$ cat config.mk
export PLATFORM = ihp-sg13g2
export DESIGN_NAME = motor_command_sequencer_flat
export DESIGN_NICKNAME = d
export VERILOG_FILES = /design/src/rtl/motor_pkg.sv /design/src/rtl/motor_command_sequencer_if.sv /design/src/rtl/motor_cmd_fifo.sv /design/src/rtl/motor_command_sequencer.sv /design/src/flat_wrapper.sv
export SDC_FILE = /design/constraint.sdc
export NUM_CORES = 1
export LEC_CHECK = 0
export ABC_AREA = 1
export BUFFER_PORTS_ARGS = -buffer_cell sg13g2_buf_2
export CAP_MARGIN = 5
export CORE_MARGIN = 20
export CORE_UTILIZATION = 55
export CTS_CLUSTER_DIAMETER = 40
export CTS_CLUSTER_SIZE = 4
export DETAILED_ROUTE_END_ITERATION = 12
export GPL_TIMING_DRIVEN = 1
export PLACE_DENSITY = 0.76
export SYNTH_ARGS = -nofsm -noshare
export SYNTH_HDL_FRONTEND = slang
export SYNTH_SLANG_ARGS = --single-unit
export TNS_END_PERCENT = 20
$ cat constraint.sdc
create_clock -name clock -period 2.6 [get_ports clock]
set_input_delay 0.52 -clock clock [delete_from_list [all_inputs] [get_ports clock]]
set_output_delay 0.52 -clock clock [all_outputs]
set_load 0.005 [all_outputs]
$ cat src/rtl/motor_pkg.sv
// Shared types and field layout for the motor command sequencer.
package motor_pkg;

   typedef enum logic [2:0] {
      ST_IDLE,
      ST_LOAD,
      ST_TURN,
      ST_PAUSE,
      ST_MOVE
   } state_e;

   localparam logic DIR_RIGHT = 1'b0;
   localparam logic DIR_LEFT  = 1'b1;

   // Command word is {turn[TURN_W-1:0], move[MOVE_W-1:0]}; the turn MSB is direction.
   localparam int MOVE_LSB = 0;

   function automatic int turn_lsb(input int move_w);
      return move_w;
   endfunction

   function automatic int dir_pos(input int turn_w, input int move_w);
      return turn_w + move_w - 1;
   endfunction

   function automatic int soft_step(input int duty);
      if (duty <= 0) return 0;
      return (duty / 4 == 0) ? 1 : duty / 4;
   endfunction

endpackage

$ cat src/rtl/motor_command_sequencer_if.sv
// Command ingress bundle between the main-FPGA command path and the sequencer.
interface motor_command_sequencer_if #(
   parameter int CMD_W = 12
);
   logic             command_ready;
   logic [CMD_W-1:0] command;
   logic             command_accept;
   logic             fifo_full;
   logic             overflow;

   modport master (
      output command_ready, command,
      input  command_accept, fifo_full, overflow
   );

   modport slave (
      input  command_ready, command,
      output command_accept, fifo_full, overflow
   );
endinterface

$ cat src/rtl/motor_cmd_fifo.sv
// Small synchronous FIFO, one write and one read per cycle, full/empty from an occupancy count.
module motor_cmd_fifo #(
   parameter int WIDTH = 12,
   parameter int DEPTH = 4
) (
   input  logic             clk,
   input  logic             rst_n,
   input  logic             wr_en,
   input  logic [WIDTH-1:0] wr_data,
   input  logic             rd_en,
   output logic [WIDTH-1:0] rd_data,
   output logic             full,
   output logic             empty
);
   localparam int AW = $clog2(DEPTH);

   logic [WIDTH-1:0] mem_q [DEPTH];
   logic [WIDTH-1:0] mem_d [DEPTH];
   logic [AW-1:0]    wr_ptr_q, wr_ptr_d, rd_ptr_q, rd_ptr_d;
   logic [AW:0]      count_q, count_d;
   logic             do_wr, do_rd;

   assign full    = (count_q == (AW+1)'(DEPTH));
   assign empty   = (count_q == '0);
   assign rd_data = mem_q[rd_ptr_q];

   // Full is judged on the current count, so a push is refused even when a pop lands the same cycle.
   always_comb begin
      do_wr    = wr_en && !full;
      do_rd    = rd_en && !empty;
      mem_d    = mem_q;
      if (do_wr) mem_d[wr_ptr_q] = wr_data;
      wr_ptr_d = wr_ptr_q + AW'(do_wr);
      rd_ptr_d = rd_ptr_q + AW'(do_rd);
      count_d  = count_q + (AW+1)'(do_wr) - (AW+1)'(do_rd);
   end

   always_ff @(posedge clk or negedge rst_n) begin
      if (!rst_n) begin
         for (int i = 0; i < DEPTH; i++) mem_q[i] <= '0;
         wr_ptr_q <= '0;
         rd_ptr_q <= '0;
         count_q  <= '0;
      end else begin
         mem_q    <= mem_d;
         wr_ptr_q <= wr_ptr_d;
         rd_ptr_q <= rd_ptr_d;
         count_q  <= count_d;
      end
   end
endmodule

$ cat src/rtl/motor_command_sequencer.sv
// Queued turn/pause/move sequencer driving PWM-gated motor enables.
// Define MOTOR_SOFT_START_EN to ramp the duty up in PWM_DUTY/4 steps on each TURN/MOVE entry.
module motor_command_sequencer
   import motor_pkg::*;
#(
   parameter int TURN_W      = 6,
   parameter int MOVE_W      = 6,
   parameter int UNIT_CYCLES = 50,
   parameter int PWM_PERIOD  = 16,
   parameter int PWM_DUTY    = 12,
   parameter int FIFO_DEPTH  = 4
) (
   input  logic                     clock,
   input  logic                     reset,
   motor_command_sequencer_if.slave cmd_if,
   output logic                     busy,
   output logic                     done,
   output logic                     motor_l,
   output logic                     motor_r
);
   localparam int CMD_W    = TURN_W + MOVE_W;
   localparam int TMAG_W   = TURN_W - 1;
   localparam int UL_W     = (TMAG_W > MOVE_W) ? TMAG_W : MOVE_W;
   localparam int UC_W     = $clog2(UNIT_CYCLES);
   localparam int PC_W     = $clog2(PWM_PERIOD);
   localparam int DUTY_W   = $clog2(PWM_PERIOD + 1);
   localparam int TURN_LSB = turn_lsb(MOVE_W);
   localparam int DIR_POS  = dir_pos(TURN_W, MOVE_W);

   state_e            state_q, state_d;
   logic              ready_q, ready_d;
   logic              accept_q, accept_d;
   logic              overflow_q, overflow_d;
   logic              busy_q, busy_d;
   logic              done_q, done_d;
   logic              motor_l_q, motor_l_d;
   logic              motor_r_q, motor_r_d;
   logic              turn_dir_q, turn_dir_d;
   logic [TMAG_W-1:0] turn_mag_q, turn_mag_d;
   logic [MOVE_W-1:0] move_mag_q, move_mag_d;
   logic [UC_W-1:0]   unit_cnt_q, unit_cnt_d;
   logic [UL_W-1:0]   units_q, units_d;
   logic [PC_W-1:0]   pwm_cnt_q, pwm_cnt_d;

   logic              rise, pop, fifo_full, fifo_empty;
   logic [CMD_W-1:0]  fifo_rdata;
   logic              unit_wrap, last_unit;
   logic              pwm_enter, pwm_wrap, pwm;
   logic [DUTY_W-1:0] eff_duty;

   assign rise = cmd_if.command_ready && !ready_q;
   assign pop  = (state_q == ST_IDLE) && !fifo_empty;

   motor_cmd_fifo #(
      .WIDTH(CMD_W),
      .DEPTH(FIFO_DEPTH)
   ) u_fifo (
      .clk    (clock),
      .rst_n  (reset),
      .wr_en  (rise),
      .wr_data(cmd_if.command),
      .rd_en  (pop),
      .rd_data(fifo_rdata),
      .full   (fifo_full),
      .empty  (fifo_empty)
   );

   assign unit_wrap = (unit_cnt_q == UC_W'(UNIT_CYCLES - 1));
   assign last_unit = unit_wrap && (units_q == UL_W'(1));

   always_comb begin
      state_d    = state_q;
      turn_dir_d = turn_dir_q;
      turn_mag_d = turn_mag_q;
      move_mag_d = move_mag_q;
      unit_cnt_d = unit_wrap ? '0 : unit_cnt_q + UC_W'(1);
      units_d    = units_q - UL_W'(unit_wrap);
      done_d     = 1'b0;
      case (state_q)
         ST_IDLE: begin
            unit_cnt_d = '0;
            units_d    = units_q;
            if (pop) begin
               state_d    = ST_LOAD;
               turn_dir_d = fifo_rdata[DIR_POS];
               turn_mag_d = fifo_rdata[DIR_POS-1:TURN_LSB];
               move_mag_d = fifo_rdata[TURN_LSB-1:MOVE_LSB];
            end
         end
         ST_LOAD: begin
            unit_cnt_d = '0;
            if (turn_mag_q != '0) begin
               state_d = ST_TURN;
               units_d = UL_W'(turn_mag_q);
            end else if (move_mag_q != '0) begin
               state_d = ST_MOVE;
               units_d = UL_W'(move_mag_q);
            end else begin
               state_d = ST_IDLE;
               done_d  = 1'b1;
            end
         end
         ST_TURN: begin
            if (last_unit) begin
               state_d = ST_PAUSE;
               units_d = UL_W'(1);
            end
         end
         ST_PAUSE: begin
            if (last_unit) begin
               if (move_mag_q != '0) begin
                  state_d = ST_MOVE;
                  units_d = UL_W'(move_mag_q);
               end else begin
                  state_d = ST_IDLE;
                  done_d  = 1'b1;
               end
            end
         end
         ST_MOVE: begin
            if (last_unit) begin
               state_d = ST_IDLE;
               done_d  = 1'b1;
            end
         end
         default: state_d = ST_IDLE;
      endcase
   end

   // PWM phase restarts whenever a driving phase begins so the first active cycle is a high one.
   always_comb begin
      pwm_enter = ((state_d == ST_TURN) || (state_d == ST_MOVE)) && (state_d != state_q);
      pwm_wrap  = (pwm_cnt_q == PC_W'(PWM_PERIOD - 1));
      pwm_cnt_d = (pwm_enter || pwm_wrap) ? '0 : pwm_cnt_q + PC_W'(1);
      pwm       = (DUTY_W'(pwm_cnt_q) < eff_duty);
   end

`ifdef MOTOR_SOFT_START_EN
   localparam int STEP = soft_step(PWM_DUTY);

   logic [DUTY_W-1:0] duty_q, duty_d;

   always_comb begin
      duty_d = duty_q;
      if (pwm_enter) begin
         duty_d = DUTY_W'(STEP);
      end else if (pwm_wrap && (int'(duty_q) < PWM_DUTY)) begin
         duty_d = (int'(duty_q) + STEP >= PWM_DUTY) ? DUTY_W'(PWM_DUTY)
                                                    : DUTY_W'(int'(duty_q) + STEP);
      end
   end

   always_ff @(posedge clock or negedge reset) begin
      if (!reset) duty_q <= '0;
      else        duty_q <= duty_d;
   end

   assign eff_duty = duty_q;
`else
   assign eff_duty = DUTY_W'(PWM_DUTY);
`endif

   // Busy stays up one cycle past IDLE entry so it covers the final registered motor/done cycle.
   always_comb begin
      ready_d    = cmd_if.command_ready;
      accept_d   = rise && !fifo_full;
      overflow_d = overflow_q || (rise && fifo_full);
      busy_d     = (state_d != ST_IDLE) || (state_q != ST_IDLE);
      motor_l_d  = pwm && (((state_q == ST_TURN) && (turn_dir_q == DIR_RIGHT)) ||
                           (state_q == ST_MOVE));
      motor_r_d  = pwm && (((state_q == ST_TURN) && (turn_dir_q == DIR_LEFT)) ||
                           (state_q == ST_MOVE));
   end

   always_ff @(posedge clock or negedge reset) begin
      if (!reset) begin
         state_q    <= ST_IDLE;
         ready_q    <= 1'b0;
         accept_q   <= 1'b0;
         overflow_q <= 1'b0;
         busy_q     <= 1'b0;
         done_q     <= 1'b0;
         motor_l_q  <= 1'b0;
         motor_r_q  <= 1'b0;
         turn_dir_q <= 1'b0;
         turn_mag_q <= '0;
         move_mag_q <= '0;
         unit_cnt_q <= '0;
         units_q    <= '0;
         pwm_cnt_q  <= '0;
      end else begin
         state_q    <= state_d;
         ready_q    <= ready_d;
         accept_q   <= accept_d;
         overflow_q <= overflow_d;
         busy_q     <= busy_d;
         done_q     <= done_d;
         motor_l_q  <= motor_l_d;
         motor_r_q  <= motor_r_d;
         turn_dir_q <= turn_dir_d;
         turn_mag_q <= turn_mag_d;
         move_mag_q <= move_mag_d;
         unit_cnt_q <= unit_cnt_d;
         units_q    <= units_d;
         pwm_cnt_q  <= pwm_cnt_d;
      end
   end

   assign cmd_if.command_accept = accept_q;
   assign cmd_if.fifo_full      = fifo_full;
   assign cmd_if.overflow       = overflow_q;
   assign busy                  = busy_q;
   assign done                  = done_q;
   assign motor_l               = motor_l_q;
   assign motor_r               = motor_r_q;
endmodule

$ cat src/flat_wrapper.sv
// flat-port wrapper written by rule: the top's interface ports become plain ports
module motor_command_sequencer_flat import motor_pkg::*;
#(
   parameter int TURN_W      = 6,
   parameter int MOVE_W      = 6,
   parameter int UNIT_CYCLES = 50,
   parameter int PWM_PERIOD  = 16,
   parameter int PWM_DUTY    = 12,
   parameter int FIFO_DEPTH  = 4
)
  (clock, reset, busy, done, motor_l, motor_r, cmd_if_command_ready, cmd_if_command, cmd_if_command_accept, cmd_if_fifo_full, cmd_if_overflow);
  motor_command_sequencer_if #(.CMD_W(12)) cmd_if_i ();
  input  logic clock;
  input  logic reset;
  output logic busy;
  output logic done;
  output logic motor_l;
  output logic motor_r;
  input wire logic [$bits(cmd_if_i.command_ready)-1:0] cmd_if_command_ready;
  input wire logic [$bits(cmd_if_i.command)-1:0] cmd_if_command;
  output wire logic [$bits(cmd_if_i.command_accept)-1:0] cmd_if_command_accept;
  output wire logic [$bits(cmd_if_i.fifo_full)-1:0] cmd_if_fifo_full;
  output wire logic [$bits(cmd_if_i.overflow)-1:0] cmd_if_overflow;
  assign cmd_if_i.command_ready = cmd_if_command_ready;
  assign cmd_if_i.command = cmd_if_command;
  assign cmd_if_command_accept = cmd_if_i.command_accept;
  assign cmd_if_fifo_full = cmd_if_i.fifo_full;
  assign cmd_if_overflow = cmd_if_i.overflow;
  motor_command_sequencer #(.TURN_W(TURN_W), .MOVE_W(MOVE_W), .UNIT_CYCLES(UNIT_CYCLES), .PWM_PERIOD(PWM_PERIOD), .PWM_DUTY(PWM_DUTY), .FIFO_DEPTH(FIFO_DEPTH)) u_core (.clock(clock), .reset(reset), .cmd_if(cmd_if_i), .busy(busy), .done(done), .motor_l(motor_l), .motor_r(motor_r));
endmodule
==> results.tsv <==
stage	metric	value	unit
status	status	finished with violations	
status	violations	fanout limit	
clock_network	cts_htree_levels	4	
clock_network	ctsResizeCount	0	
worst_setup_path	cp_max_fo	8	
route	wl_per_cell	20.8	um
power	p_clk_frac	0.155	
power	p_per_area	598	mW/mm2
placed_design	placed_cells	546	
placed_design	hpwl	9020	um
finish	syn_to_final_growth	9.71	%
worst_setup_path	critPathArrivalTime	1660	ps
clock_network	cts_inserted_buffers	17	
floorplanning	tapCellCount	0	
timing	hold_ws	275	ps
placed_design	gp_congestion	0.476	
timing	rsz0062_at_grt	no	
timing	slew_viol_final	0	
timing	drv_fanout	1	
worst_setup_path	rr_worst_depth	9	
worst_hold_path	hold_class	primary input to register	
synthesis	synth_cell_type_count	25	
clock_network	cts_root_buffer	buf_4	
route	ant_nets	0	
clock_network	postCtsSetupBuffers	0	
power	swShare	0.266	
floorplanning	die_h	160	um
timing	period_share	0.561	
worst_setup_path	r2r-end	u_core.u_fifo.mem_q[44]	
grt	overflow	0	
synthesis	ys_ff_latch	93	
floorplanning	die_w	160	um
run	maxCapViolations	0	
worst_setup_path	crit_chain	buf_2 > nor2b_1 > inv_1 > nor2_2 > nand3_1 > buf_1 > buf_2 > buf_1 > o21ai_1	
timing	finalWorstSetupSlack	1140	ps
clock_network	cts_tree	done	
power	power.switching	1.38	mW
route	vias	3412	
synthesis	ys_warn_count	1	
floorplanning	initial_utilization	0.565	
synthesis	synthesis.instances	502	
power	p_seq_frac	0.590	
worst_setup_path	crit_type	primary input to register	
route	route.detailed.drc	0	
power	peakVddDrop	5.34	mV
timing	max_slew.worst_pin.slew	368	ps
placed_design	dpl_worst_slack	803	ps
timing	setup_tns	0	ps
power	p_int	3.82	mW
timing	skew	6.12	ps
clock_network	worstSkewPairLatency	330	ps
route	wl	11800	um
worst_hold_path	hold_depth	1	
finish	stdcell_count	566	
clock_network	cts.clk_slew.worst_paths	40	ps
synthesis	synth_nets	517	
timing	relSlewSlack	0.853	
worst_hold_path	min_from	cmd_if_command_ready	
finish	antenna_cells_inserted	0	
route	viasPerCell	6.03	
grt	grt_pass1_wl	19800	um
clock_network	cts_hold_buffers	0	
worst_setup_path	cpMaxStageDelayCell	nand3_1	
worst_setup_path	rr_startpoint	u_core.u_fifo.count_q[1]	
worst_setup_path	slowest_delay	210	ps
synthesis	avgSynthCellArea	15.8	um2
floorplanning	coreArea	0.0141	mm2
power	combPwrFrac	0.255	
timing	max_freq	686	MHz
route	drt-initial-drc-count	161	
synthesis	ys_seq_area_frac	0.574	
finish	nets	580	
grt	antenna_found_initial	0	
placed_design	portBuffers	21	
floorplanning	io_pins	22	
clock_network	cts_max_path_buffers	2	
route	firstDrtPassIters	4	
worst_setup_path	critPathRequiredTime	2800	ps
grt	grtUsageTotal	0.0653	
worst_hold_path	min_to	u_core.ready_q	
floorplanning	die-area	0.0257	mm2
worst_setup_path	startpoint_type	primary input	
timing	min_period	1460	ps
clock_network	cts_sinks	93	
finish	drive_gt1_frac	0.0936	
worst_setup_path	crit_path_end_kind	register	
timing	setup_viol	0	
worst_setup_path	reg2reg_setup_slack	1150	ps
floorplanning	rows	31	
timing	finalHoldViolCount	0	
synthesis	synth_area	0.00794	mm2
grt	grt_pass1_vias	3486	
power	power.leakage	387	nW
grt	grt_max_degree	17	
cells in the final DEF (no fill, tap or decap):
cell and instances:
nand3b_1 1, nor2_1 31, xor2_1 2, dfrbpq_1 93
a22oi_1 5, nand2b_1 4, a21oi_1 26, a21oi_2 1
o21ai_1 99, nor4_1 2, nor3_2 1, nor2b_1 7
buf_1 40, a21o_1 1, nor2_2 5, and2_1 1
buf_8 16, buf_2 25, nand4_1 2, nand2_2 4
nor3_1 4, nand3_1 16, mux2_1 6, buf_4 1
xnor2_1 10, inv_1 66, nand2_1 97
logic make-up after synthesis:
| family | synth area share |
|---|---|
| multiplexers | 0.0137 |
| AND/OR/NAND/NOR | 0.175 |
| XOR/XNOR | 0.0219 |
| flip-flops | 0.574 |
| AO/OA/AOI/OAI | 0.153 |
| buffers and inverters | 0.0626 |
power by group through the flow:
stage | clock network, mW | registers, mW | logic, mW
after global placement | 0 | 3.08 | 1.27
after CTS | 0.822 | 3.08 | 1.33
final | 0.805 | 3.07 | 1.33
after global routing | 0.869 | 3.12 | 1.53
after floorplan | 0 | 3.00 | 1.03
after detailed placement | 0 | 3.09 | 1.32
critical path: cells and delay by family:
family | cells | cell delay [ps]
simple gates | 3 | 470
compound gates | 1 | 100
buf+inv | 5 | 570
registers in the layout, indices dropped and copies added (netlist names), 2 cells and up:
register / flops
u_core.u_fifo.wr_ptr_q: 2
u_core.pwm_cnt_q: 4
u_core.units_q: 6
u_core.turn_mag_q: 5
u_core.u_fifo.mem_q: 48
u_core.u_fifo.rd_ptr_q: 2
u_core.unit_cnt_q: 6
u_core.state_q: 3
u_core.move_mag_q: 6
u_core.u_fifo.count_q: 3
through the flow:
| stage | power [mW] | instance area, um2 | util |
|---|---|---|---|
| floorplan | 4.03 | 7940 | - |
| global placement | 4.35 | 8300 | 0.591 |
| CTS | 5.22 | 8710 | 0.620 |
| detailed placement | 4.41 | 8300 | 0.591 |
| global route | 5.52 | 8710 | 0.620 |
| finish | 5.21 | 8710 | 0.620 |
routing by layer:
| metal | wire, um | global-route usage |
|---|---|---|
| Metal3 | 5200 | 0.104 |
| Metal5 | 0 | 0 |
| Metal2 | 6360 | 0.164 |
| Metal4 | 210 | 0 |
cells in the mapped netlist:
library cell | instances | area [um2]
o21ai_1 | 99 | 898
nand2_1 | 97 | 704
dfrbpq_1 | 93 | 4560
inv_1 | 63 | 343
nor2_1 | 31 | 225
a21oi_1 | 26 | 236
buf_1 | 20 | 145
nand3_1 | 16 | 145
xnor2_1 | 10 | 145
nor2b_1 | 7 | 63.5
mux2_1 | 6 | 109
a22oi_1 | 5 | 54.2
nor2_2 | 5 | 54.4
nand2_2 | 4 | 43.5
nand2b_1 | 4 | 36.3
nor3_1 | 4 | 36.3
nand4_1 | 2 | 21.8
nor4_1 | 2 | 21.8
xor2_1 | 2 | 29.0
a21o_1 | 1 | 12.7
a21oi_2 | 1 | 14.5
and2_1 | 1 | 9.07
buf_2 | 1 | 9.07
nand3b_1 | 1 | 12.7
nor3_2 | 1 | 16.3
worst max-delay path by stage:
stage	start	to	slack, ps	cells after the start
2_1_floorplan	cmd_if_command_ready	u_core.u_fifo.mem_q[27]	1240	7
3_3_place_gp	cmd_if_command_ready	u_core.u_fifo.mem_q[41]	870	9
3_5_place_dp	cmd_if_command_ready	u_core.u_fifo.mem_q[41]	800	9
4_1_cts	u_core.u_fifo.count_q[1]	u_core.u_fifo.mem_q[46]	1140	9
5_1_grt	u_core.u_fifo.count_q[1]	u_core.u_fifo.mem_q[44]	960	9
6_report	cmd_if_command_ready	u_core.u_fifo.mem_q[44]	1140	9
area by class of cell:
type,instances,area [um2]
clock buffers,17,392
clock inverters,3,16.3
fillers,703,5350
inverters,63,343
multi-input cells,325,2890
flip-flops and latches,93,4560
repair buffers,65,517
No activity file was read; power rests on OpenSTA's default activity.
